File: src/rtl/sipo_frame_ctrl.sv
// sipo_frame_ctrl: assembles strobed serial bits into N-bit words (MSB first)
// and offers each finished word on a valid/ready handshake. It also flags
// inter-bit timeout and overrun, and counts delivered frames.
// Build option: define PARITY_CHECK_EN to expect a trailing even-parity bit
// per frame and report mismatches on par_err (otherwise par_err is tied low).
module sipo_frame_ctrl #(
  parameter int N       = 8,
  parameter int TIMEOUT = 255
) (
  input  logic         sys_clk,
  input  logic         sys_rst,
  input  logic         frame_start,
  input  logic         sin,
  input  logic         bit_valid,
  output logic [N-1:0] dout,
  output logic         dout_valid,
  input  logic         dout_ready,
  output logic         busy,
  output logic         overrun,
  output logic         timeout_err,
  output logic         par_err,
  input  logic         err_clr,
  output logic [15:0]  frame_cnt
);

  typedef enum logic [1:0] {IDLE, SHIFT, HOLD} state_t;

  // Index of the bit that completes a frame (parity bit follows the data).
`ifdef PARITY_CHECK_EN
  localparam int LAST_IDX = N;
`else
  localparam int LAST_IDX = N - 1;
`endif
  localparam int CW = $clog2(N + 1);
  localparam int GW = (TIMEOUT > 0) ? $clog2(TIMEOUT + 1) : 1;
  localparam logic [CW-1:0] BIT_LAST = CW'(LAST_IDX);
  localparam logic [GW-1:0] GAP_LAST = (TIMEOUT > 0) ? GW'(TIMEOUT - 1) : '0;

  state_t        state, state_nx;
  logic [N-1:0]  sr, sr_nx, dout_nx, shifted;
  logic [CW-1:0] bit_cnt, bit_cnt_nx;
  logic [GW-1:0] gap_cnt, gap_cnt_nx;
  logic [15:0]   frame_cnt_nx;
  logic          dout_valid_nx;
  logic          begin_frame;
  logic          overrun_set, timeout_set;
`ifdef PARITY_CHECK_EN
  logic          par_acc, par_acc_nx, par_set;
`endif

  assign shifted = {sr[N-2:0], sin};

  // Next-state and datapath decode for the IDLE / SHIFT / HOLD sequencer.
  always_comb begin
    // NOTE: every variable gets a default here so no path through the case
    // leaves one unassigned, which would otherwise infer a latch.
    state_nx      = state;
    sr_nx         = sr;
    bit_cnt_nx    = bit_cnt;
    gap_cnt_nx    = gap_cnt;
    dout_nx       = dout;
    dout_valid_nx = dout_valid;
    frame_cnt_nx  = frame_cnt;
    begin_frame   = 1'b0;
    overrun_set   = 1'b0;
    timeout_set   = 1'b0;
`ifdef PARITY_CHECK_EN
    par_acc_nx    = par_acc;
    par_set       = 1'b0;
`endif

    unique case (state)
      IDLE: begin
        if (frame_start) begin_frame = 1'b1;
      end

      SHIFT: begin
        if (frame_start) begin
          begin_frame = 1'b1;
        end else if (bit_valid) begin
          gap_cnt_nx = '0;
          if (bit_cnt == BIT_LAST) begin
            state_nx      = HOLD;
            dout_valid_nx = 1'b1;
            frame_cnt_nx  = frame_cnt + 16'd1;
            bit_cnt_nx    = '0;
`ifdef PARITY_CHECK_EN
            // Final bit is the parity bit: it checks the word but is not stored.
            dout_nx = sr;
            par_set = par_acc ^ sin;
`else
            dout_nx = shifted;
            sr_nx   = shifted;
`endif
          end else begin
            sr_nx      = shifted;
            bit_cnt_nx = bit_cnt + CW'(1);
`ifdef PARITY_CHECK_EN
            par_acc_nx = par_acc ^ sin;
`endif
          end
        end else if (TIMEOUT != 0) begin
          if (gap_cnt == GAP_LAST) begin
            // Gap limit reached: abandon the partial frame, leave dout alone.
            state_nx    = IDLE;
            timeout_set = 1'b1;
            sr_nx       = '0;
            bit_cnt_nx  = '0;
            gap_cnt_nx  = '0;
          end else begin
            gap_cnt_nx = gap_cnt + GW'(1);
          end
        end
      end

      HOLD: begin
        if (dout_ready) begin
          dout_valid_nx = 1'b0;
          if (frame_start) begin_frame = 1'b1;
          else             state_nx    = IDLE;
        end else if (frame_start) begin
          overrun_set = 1'b1;
        end
        // A bit is only usable here when it opens a back-to-back frame.
        if (bit_valid && !(dout_ready && frame_start)) overrun_set = 1'b1;
      end

      default: state_nx = IDLE;
    endcase

    // Common frame (re)start; a same-cycle bit becomes bit 0.
    if (begin_frame) begin
      state_nx   = SHIFT;
      gap_cnt_nx = '0;
      bit_cnt_nx = bit_valid ? CW'(1) : '0;
      if (bit_valid) sr_nx = shifted;
`ifdef PARITY_CHECK_EN
      par_acc_nx = bit_valid & sin;
`endif
    end
  end

  // State, datapath and sticky-flag registers with synchronous reset.
  always_ff @(posedge sys_clk) begin
    if (sys_rst) begin
      state       <= IDLE;
      sr          <= '0;
      bit_cnt     <= '0;
      gap_cnt     <= '0;
      dout        <= '0;
      dout_valid  <= 1'b0;
      busy        <= 1'b0;
      overrun     <= 1'b0;
      timeout_err <= 1'b0;
      frame_cnt   <= '0;
`ifdef PARITY_CHECK_EN
      par_acc     <= 1'b0;
      par_err     <= 1'b0;
`endif
    end else begin
      // NOTE: non-blocking assignments so every register samples the
      // pre-edge values regardless of statement order.
      state       <= state_nx;
      sr          <= sr_nx;
      bit_cnt     <= bit_cnt_nx;
      gap_cnt     <= gap_cnt_nx;
      dout        <= dout_nx;
      dout_valid  <= dout_valid_nx;
      busy        <= (state_nx != IDLE);
      frame_cnt   <= frame_cnt_nx;
      // Sticky flags: a set event outranks a same-cycle clear.
      overrun     <= overrun_set | (overrun & ~err_clr);
      timeout_err <= timeout_set | (timeout_err & ~err_clr);
`ifdef PARITY_CHECK_EN
      par_acc     <= par_acc_nx;
      par_err     <= par_set | (par_err & ~err_clr);
`endif
    end
  end

`ifndef PARITY_CHECK_EN
  assign par_err = 1'b0;
`endif

endmodule
File: config.mk
export PLATFORM = ihp-sg13g2
export DESIGN_NAME = sipo_frame_ctrl
export DESIGN_NICKNAME = d
export VERILOG_FILES = /design/src/rtl/sipo_frame_ctrl.sv
export SDC_FILE = /design/constraint.sdc
export NUM_CORES = 1
export LEC_CHECK = 0
export ABC_CLOCK_PERIOD_IN_PS = 2700
export BUFFER_PORTS_ARGS = -buffer_cell sg13g2_buf_2
export CORE_UTILIZATION = 50
export DETAILED_ROUTE_END_ITERATION = 8
export GPL_TIMING_DRIVEN = 0
export PLACE_DENSITY = 0.79
export RECOVER_POWER = 50
export SLEW_MARGIN = 20
export SYNTH_ARGS = -nofsm -noshare
export SYNTH_HDL_FRONTEND = slang
export SYNTH_SLANG_ARGS = --single-unit
File: constraint.sdc
create_clock -name sys_clk -period 2.7 [get_ports sys_clk]
set_input_delay 0.405 -clock sys_clk [delete_from_list [all_inputs] [get_ports sys_clk]]
set_output_delay 0.405 -clock sys_clk [all_outputs]
set_load 0.02 [all_outputs]
After elaboration in Yosys (flattened, before gate mapping)

Cells that the tools add are included.

$add $sub $neg: 3
Equality and inequality tests: 9
Muxes and demuxes: 38
Bitwise operators: 6
Reductions and logical operators: 14

Operators by type and width:

| cell                  | count |
|---|---|
| $mux 8                | 8 |
| $mux 4                | 6 |
| $add 16x1->16 const B | 1 |
| $mux 1                | 14 |
| $mux 2                | 7 |
| $add 8x1->8 const B   | 1 |
| $eq 8x8->1 const B    | 1 |
| $ne 2x2->1 const B    | 4 |
| $pmux 2 s3            | 1 |
| $reduce_bool 2->1     | 3 |
| $reduce_and 5->1      | 1 |
| $add 4x1->4 const B   | 1 |
| $eq 4x3->1 const B    | 1 |
| $pmux 1 s2            | 2 |
| $reduce_and 4->1      | 1 |
| $reduce_or 2->1       | 2 |
| $reduce_and 3->1      | 1 |
| $reduce_bool 3->1     | 1 |
| $and 1x1->1           | 2 |
| $eq 2x1->1 const B    | 1 |
| $eq 2x2->1 const B    | 1 |
| $logic_and 1x1->1     | 2 |
| $logic_not 2->1       | 1 |
| $ne 2x1->1 const B    | 1 |
| other kinds (4)       | 6 |

Flip-flop bits (word level): 50
Output and inout port bits: 29

Logic depth before layout (Yosys ltp)

Gate-level depths: netlist (run 1).

Depth in word-level cells: 7
Mapped depth: 7
Gate-level depth less buffers: 5

Worst setup path before layout (run 1)

OpenSTA, ideal clock, no wires.

Kind: input -> register
From: input bit_valid
To: register frame_cnt[7]
Arrival time: 1270 ps
Required time: 2574 ps
Setup slack: 1304 ps
Stages on the path: 6
Path buffers: 1
Cells stage by stage: buf_8 -> nand4_1 -> nor2_2 -> nand4_1 -> or3_1 -> a21oi_1

Cells in the longest elaborated chain, start to end: 1

Ends and longest elaborated chain:

| what                              | RTL line | RTL |
|---|---|---|
| start, declared                   | 14       | `input logic bit_valid,` |
| $reduce_and 4->1 (no source line) | n/a      |  |
| end signal, assigned              | 170      | `frame_cnt <= frame_cnt_nx;` |
| end, declared                     | 23       | `output logic [15:0] frame_cnt` |

No other way between the ends.
A chain may end at the register's enable or synchronous reset.

Final worst setup path (run 1)

From: input bit_valid
To: register busy

Cells in the longest elaborated chain, start to end: 5

Ends and longest elaborated chain:

| what                 | RTL line | RTL |
|---|---|---|
| $mux 2               | 80       | `end else if (bit_valid) begin` |
| $mux 2               | 78       | `if (frame_start) begin` |
| $pmux 2 s3           | 72       | `unique case (state)` |
| $mux 2               | 132      | `if (begin_frame) begin` |
| $reduce_bool 2->1    | 169      | `busy <= (state_nx != IDLE);` |
| end signal, assigned | 169      |  |
| end, declared        | 18       | `output logic busy,` |

No other way between the ends.

==> flow_metrics.env, run 1 <==
export IMPL_cts_resized=0
export IMPL_drc=0
export IMPL_grt_pass1_wl_microns=11900
export IMPL_grt_max_degree=9
export IMPL_wirelength_metal2_microns=4090
export IMPL_slew_limit_headroom_pct=80.5
export IMPL_fin_crit_sh_pct=61.7
export IMPL_final_setup_tns_ns=0
export IMPL_outcome="finished clean"
export IMPL_fillers=461
export IMPL_crit_type="in -> reg"
export IMPL_gp_congestion=0.486
export IMPL_synth_cell_types=30
export IMPL_vias=1926
export IMPL_htreeDepth=3
export IMPL_grt_usage_pct=6.63
export IMPL_grt_overflow=0
export IMPL_slew_violations=0
export IMPL_synth_area_per_cell_sq_um=17.0
export IMPL_post_cts_setup_buffer_count=0
export IMPL_hold_class="reg -> reg"
export IMPL_ys_seq_area_share_pct=55.9
export IMPL_drv_fanout=0
export IMPL_coreArea_sq_um=8360
export IMPL_clock_latency_ns=0.24
export IMPL_fin_ws_ns=1.03
export IMPL_syn2layout_area_growth_pct=18.9
export IMPL_die_h_microns=128
export IMPL_ios=36
export IMPL_grt_pass1_vias=1913
export IMPL_cts_buffers=9
export IMPL_final_nets=359
export IMPL_via_per_inst=5.39
export IMPL_cts_tree="done"
export IMPL_yosysWarnings=1
export IMPL_endpoint_kind="flop"
export IMPL_drv_cap=0
export IMPL_root_buffer="buf_4"
export IMPL_synth_top_area_share_pct=55.9
export IMPL_worstMarginPinSlew_ns=0.489
export IMPL_wl_per_cell_microns=20.9
export IMPL_ys_ff_latch=49
export IMPL_wl_metal3_microns=3140
export IMPL_wl_microns=7460
export IMPL_die_w_microns=128
export IMPL_route_metal4_wl_microns=228
export IMPL_dieArea_sq_um=16300
export IMPL_cts_max_path_buffers=2
export IMPL_antenna_cells=0
export IMPL_dr_pass1_iters=4
export IMPL_arrival_ns=1.78
export IMPL_hold_buffers=0
export IMPL_synthTopCellsByArea="dfrbpq_1 56%, nand2_1 6.1%, nor2_1 4.4%"
export IMPL_drive_above_1_share_pct=4.48
export IMPL_finalCriticalPeriod_ns=1.67
export IMPL_finalClockSkew_ns=0.00464
export IMPL_drt_initial_drc_count=198
export IMPL_tap_cells=0
export IMPL_hold_viol=0
export IMPL_syn_instance_count=253
export IMPL_vdd_ir_drop_max_mv=2.20
export IMPL_fp_row_count=24
export IMPL_ant_nets=0
export IMPL_cts_clk_slew_worst_paths_ns=0.05
export IMPL_cp_start_kind="input pin"
export IMPL_layout_common_cells="49 x dfrbpq_1, 49 x tiehi, 43 x buf_1, 36 x nand2_1, 26 x nor2_1"
export IMPL_critical_path_max_fanout=8
export IMPL_cp_required_ns=2.81
export IMPL_yosys_area_top_type="dfrbpq_1"
export IMPL_initial_core_util_pct=51.3
export IMPL_cts_sinks=49
export IMPL_io_buffers=33
export IMPL_max_clock_freq_mhz=600
export IMPL_power_density_nw_per_um2=260
export IMPL_antenna_found_initial=0
export IMPL_syn_cell_area_sq_um=4290
export IMPL_finalSetupViolations=0
export IMPL_dpl_worst_slack_ns=0.773
export IMPL_power_leakage_nw=216
export IMPL_hpwl_microns=5790
export IMPL_rsz0062_at_grt="false"
-- Yosys cell counts --
cell / number
nand2_1: 36
a221oi_1: 2
xnor2_1: 6
nor2b_1: 8
mux2_1: 5
and4_1: 3
or2_1: 1
tielo: 1
nand2b_2: 1
a22oi_1: 2
a21oi_1: 20
nor3_1: 5
buf_2: 1
dfrbpq_1: 49
nor2_1: 26
nand3b_1: 2
nor2_2: 1
buf_1: 7
and3_1: 1
nand2b_1: 2
and2_1: 4
or3_1: 5
nand3_1: 8
nor4_1: 3
buf_8: 1
inv_1: 16
nand4_1: 7
xor2_1: 9
o21ai_1: 20
tiehi: 1
-- path summary, 6_finish.rpt --
check	to	slack, ns	depth (start not counted)	startpoint
worst max-delay path	busy	1.03	8	bit_valid
worst min-delay path	dout[1]	0.30	2	dout[1]
worst max register to register	frame_cnt[8]	1.18	5	state[1]
worst min register to register	dout[1]	0.30	2	dout[1]
-- registers in the layout, summed over array words and instances (netlist names) --
name and flops:
frame_cnt 16, bit_cnt 4, busy 1, sr 7
gap_cnt 8, dout 8, overrun 1, dout_valid 1
state 2, timeout_err 1
-- power breakdown --
| group | internal, mW | switching (mW) | total, mW |
|---|---|---|---|
| combinational | 0.0121 | 0.0313 | 0.0435 |
| sequential | 0.983 | 0.00250 | 0.985 |
| clock | 0.131 | 0.165 | 0.296 |
-- stage by stage --
step / cells / util [%] / hold slack, ns / total power [mW] / cell area [sq um]
2_1_floorplan: 301 / - / 0.263 / 1.03 / 4640
3_5_place_dp: 341 / 59.7 / 0.290 / 1.04 / 4990
3_3_place_gp: 334 / 59.1 / 0.281 / 1.04 / 4940
6_report: 357 / 61.0 / 0.300 / 1.32 / 5100
5_1_grt: 357 / 61.0 / 0.317 / 1.37 / 5100
4_1_cts: 357 / 61.7 / 0.303 / 1.33 / 5160
-- logic make-up (layout without fill, tap and decap cells) --
kind of cell | after synthesis | in the layout | share of synthesized area (%)
AOI/OAI and AO/OA | 44 | 44 | 9.64
buffers and inverters | 25 | 81 | 3.97
and+or+nand+nor | 113 | 113 | 22.9
xor gates and xnor gates | 15 | 15 | 5.07
other | 2 | 50 | 0.338
muxes | 5 | 5 | 2.11
DFF | 49 | 49 | 55.9
-- layer usage --
metal	global-route usage [%]	share of wire, %	up-vias
Metal2	17.5	55	840
Metal4	0.0294	3.1	0
Metal1	-	-	1041
Metal5	0	0	-
Metal3	9.88	42	45
-- cell type report --
type	instances	area (sq um)	area share (%)
Tie cell	50	363	7.11
Buffer	9	83.5	1.64
Clock buffer	9	131	2.56
Multi-Input combinational cell	177	1700	33.3
Inverter	16	87.1	1.71
Clock inverter	7	38.1	0.747
Sequential cell	49	2400	47.1
Timing Repair Buffer	40	298	5.83
-- critical path, cell delays in order --
cell,delay (ns)
buf_8,0.05
buf_1,0.15
nand4_1,0.28
nor4_1,0.35
buf_2,0.18
buf_1,0.18
a21oi_1,0.09
a21oi_1,0.09
No activity file was read; power rests on OpenSTA's default activity.
==> inputs of run 2 (changes only) <==
ABC_AREA = 1   (was not set)
ABC_CLOCK_PERIOD_IN_PS = 1600   (was 2700)
clock period = 1.6 ns   (was 2.7 ns; I/O delays follow)
==> run 2 against run 1 <==
Synthesized area fell by 2.2%. Combinational power up 70%. Via count shrank 0.31%. Largest power group unchanged. Non-clock buffer count rose by 13. Sequential share of layout area decreased by 0.51 points. Sequential cell count unchanged. Synthesized cell count rose by 4.3%.
==> flow_metrics.env, run 2 <==
export IMPL_drv_fanout=0
export IMPL_syn_cell_area_sq_um=4190
export IMPL_grt_pass1_wl_microns=11200
export IMPL_final_nets=385
export IMPL_worst_path_max_delay_cell="dfrbpq_2"
export IMPL_slew_violations=0
export IMPL_fillers=411
export IMPL_layout_commonest_cell="buf_1"
export IMPL_hpwl_microns=5200
export IMPL_endpoint_kind="flop"
export IMPL_cp_required_ns=1.71
export IMPL_outcome="finished clean"
export IMPL_dpl_worst_slack_ns=-0.0935
export IMPL_clock_latency_ns=0.24
export IMPL_top_regs="frame_cnt (16), dout (8), gap_cnt (8)"
export IMPL_vias=1920
export IMPL_tap_cells=0
export IMPL_largest_register_ffs=16
export IMPL_root_buffer="buf_4"
export IMPL_yosysWarnings=1
export IMPL_max_stage_delay_ns=0.21
export IMPL_ios=36
export IMPL_die_h_microns=127
export IMPL_die_w_microns=127
export IMPL_worstMarginPinSlew_ns=0.294
export IMPL_drive_above_1_share_pct=9.40
export IMPL_hold_buffers=0
export IMPL_fp_row_count=23
export IMPL_r2r_cells=11
export IMPL_cts_sinks=49
export IMPL_cts_clk_slew_worst_paths_ns=0.05
export IMPL_hold_class="in -> reg"
export IMPL_ys_ff_latch=49
export IMPL_placed_area_sq_um=4900
export IMPL_hold_viol=0
export IMPL_finalCriticalPeriod_ns=1.51
export IMPL_io_buffers=34
export IMPL_grt_overflow=0
export IMPL_antenna_cells=0
export IMPL_slew_limit_headroom_pct=88.3
export IMPL_vdd_ir_drop_max_mv=3.42
export IMPL_finalSetupViolations=0
export IMPL_cts_tree="done"
export IMPL_dieArea_sq_um=16000
export IMPL_syn_instance_count=264
export IMPL_gp_congestion=0.482
export IMPL_synthTopCellsByArea="dfrbpq_1 57%, nor2_1 6.1%, nor3_1 5.4%"
export IMPL_multiInputGateArea_sq_um=1550
export IMPL_max_clock_freq_mhz=661
export IMPL_antenna_found_initial=0
export IMPL_finalClockSkew_ns=0.00779
export IMPL_cts_buffers=9
export IMPL_fin_crit_sh_pct=94.6
export IMPL_ys_flop_type="dfrbpq_1"
export IMPL_initial_core_util_pct=52.9
export IMPL_synth_area_per_cell_sq_um=15.9
export IMPL_via_per_inst=5.01
export IMPL_grt_pass1_vias=1947
export IMPL_synth_top_area_share_pct=57.2
export IMPL_drt_initial_drc_count=107
export IMPL_ys_seq_area_share_pct=57.2
export IMPL_yosys_cell_count_top_type="dfrbpq_1"
export IMPL_fin_ws_ns=0.0870
export IMPL_dr_pass1_iters=4
export IMPL_layout_common_cells="53 x buf_1, 49 x tiehi, 47 x dfrbpq_1, 40 x inv_1, 34 x nor2_1"
export IMPL_ant_nets=0
export IMPL_synth_cell_types=28
export IMPL_wl_per_cell_microns=17.9
export IMPL_syn2layout_area_growth_pct=23.1
export IMPL_regMostFlops="frame_cnt"
export IMPL_cts_max_path_buffers=2
export IMPL_grt_usage_pct=6.37
export IMPL_yosys_area_top_type="dfrbpq_1"
export IMPL_arrival_ns=1.62
export IMPL_drc=0
export IMPL_cp_start_kind="flop"
export IMPL_grt_max_degree=9
export IMPL_fin_area_sq_um=5160
export IMPL_power_leakage_nw=192
export IMPL_wl_microns=6850
export IMPL_drv_cap=0
export IMPL_critical_path_max_fanout=8
export IMPL_power_density_nw_per_um2=432
export IMPL_crit_chain="nand2_2, nor3_2, nand2_2, buf_4, nor3_2, nand4_1, buf_1, buf_1, nor4_2, nor2_1, nor3_1"
export IMPL_synthTopCellsByCount="49 x dfrbpq_1, 35 x nor2_1, 33 x inv_1"
export IMPL_regArea_sq_um=2400
export IMPL_coreArea_sq_um=7930
export IMPL_whs_path_depth=2
export IMPL_crit_type="reg -> reg"
export IMPL_final_setup_tns_ns=0
export IMPL_htreeDepth=3
[run 2: cell count changes after synthesis, sizes merged, moves of 6 or more]
cell   before  now
inv        16   35
nor3        5   28
xor2        9    1
o21ai      20   14
nand2      36   29
nor2       27   36
nand3       8   16
[run 2: what timing repair did]
action	4_1_cts	5_1_grt
gates resized for setup	0	8
pin swaps	0	10
setup endpoints to repair	1	5
setup buffers	2	13
[run 2: cells by family (layout without fill, tap and decap cells)]
family | count (synthesis) | in the layout | share of synthesized area (%)
and+or+nand+nor | 129 | 129 | 26.6
xor gates and xnor gates | 2 | 2 | 0.692
AOI/OAI and AO/OA | 40 | 40 | 8.95
buffers and inverters | 42 | 113 | 6.23
other | 2 | 50 | 0.346
DFF | 49 | 49 | 57.2
[run 2: layout make-up]
class / instances / share of cell area (%)
timing repair buffer: 55 / 8.12
clock inverter: 7 / 0.738
sequential: 49 / 46.6
tie: 50 / 7.03
multi-input combinational: 171 / 30.0
buffer: 7 / 1.30
inverter: 35 / 3.76
clock buffer: 9 / 2.53
[run 2: power breakdown]
group,switching [mW],total (mW),internal (mW)
clock,0.271,0.492,0.220
sequential,0.00367,1.66,1.66
combinational,0.0535,0.0739,0.0203
[run 2: final timing paths]
check / from / to / slack [ns]
setup / recovery: bit_cnt[0] / frame_cnt[13] / 0.09
hold / removal: dout_ready / dout_valid / 0.17
setup reg to reg: bit_cnt[0] / frame_cnt[13] / 0.09
hold reg to reg: dout[7] / dout[7] / 0.29
[run 2: worst max-delay path, delay by kind of cell, from the launching register on]
kind	cells	cell delay (ns)
buf+inv	3	0.30
flops	1	0.21
simple gates	8	0.88
[run 2: through the flow]
step	hold WS (ns)	total power [mW]	cells	utilization [%]
after detailed placement	0.278	1.76	352	61.7
after CTS	0.156	2.24	370	64.1
final	0.170	2.23	383	65.1
after floorplan	0.266	1.73	312	-
after global placement	0.274	1.75	346	61.2
after global routing	0.146	2.31	383	65.1
[run 2: routing by layer]
layer | part of all wire, % | global-route usage [%] | wire length [microns] | vias up
Metal1 | - | - | - | 1081
Metal2 | 57 | 17.0 | 3870 | 814
Metal4 | 2.1 | 0 | 143 | 0
Metal5 | 0 | 0 | 0 | -
Metal3 | 41 | 9.40 | 2840 | 25
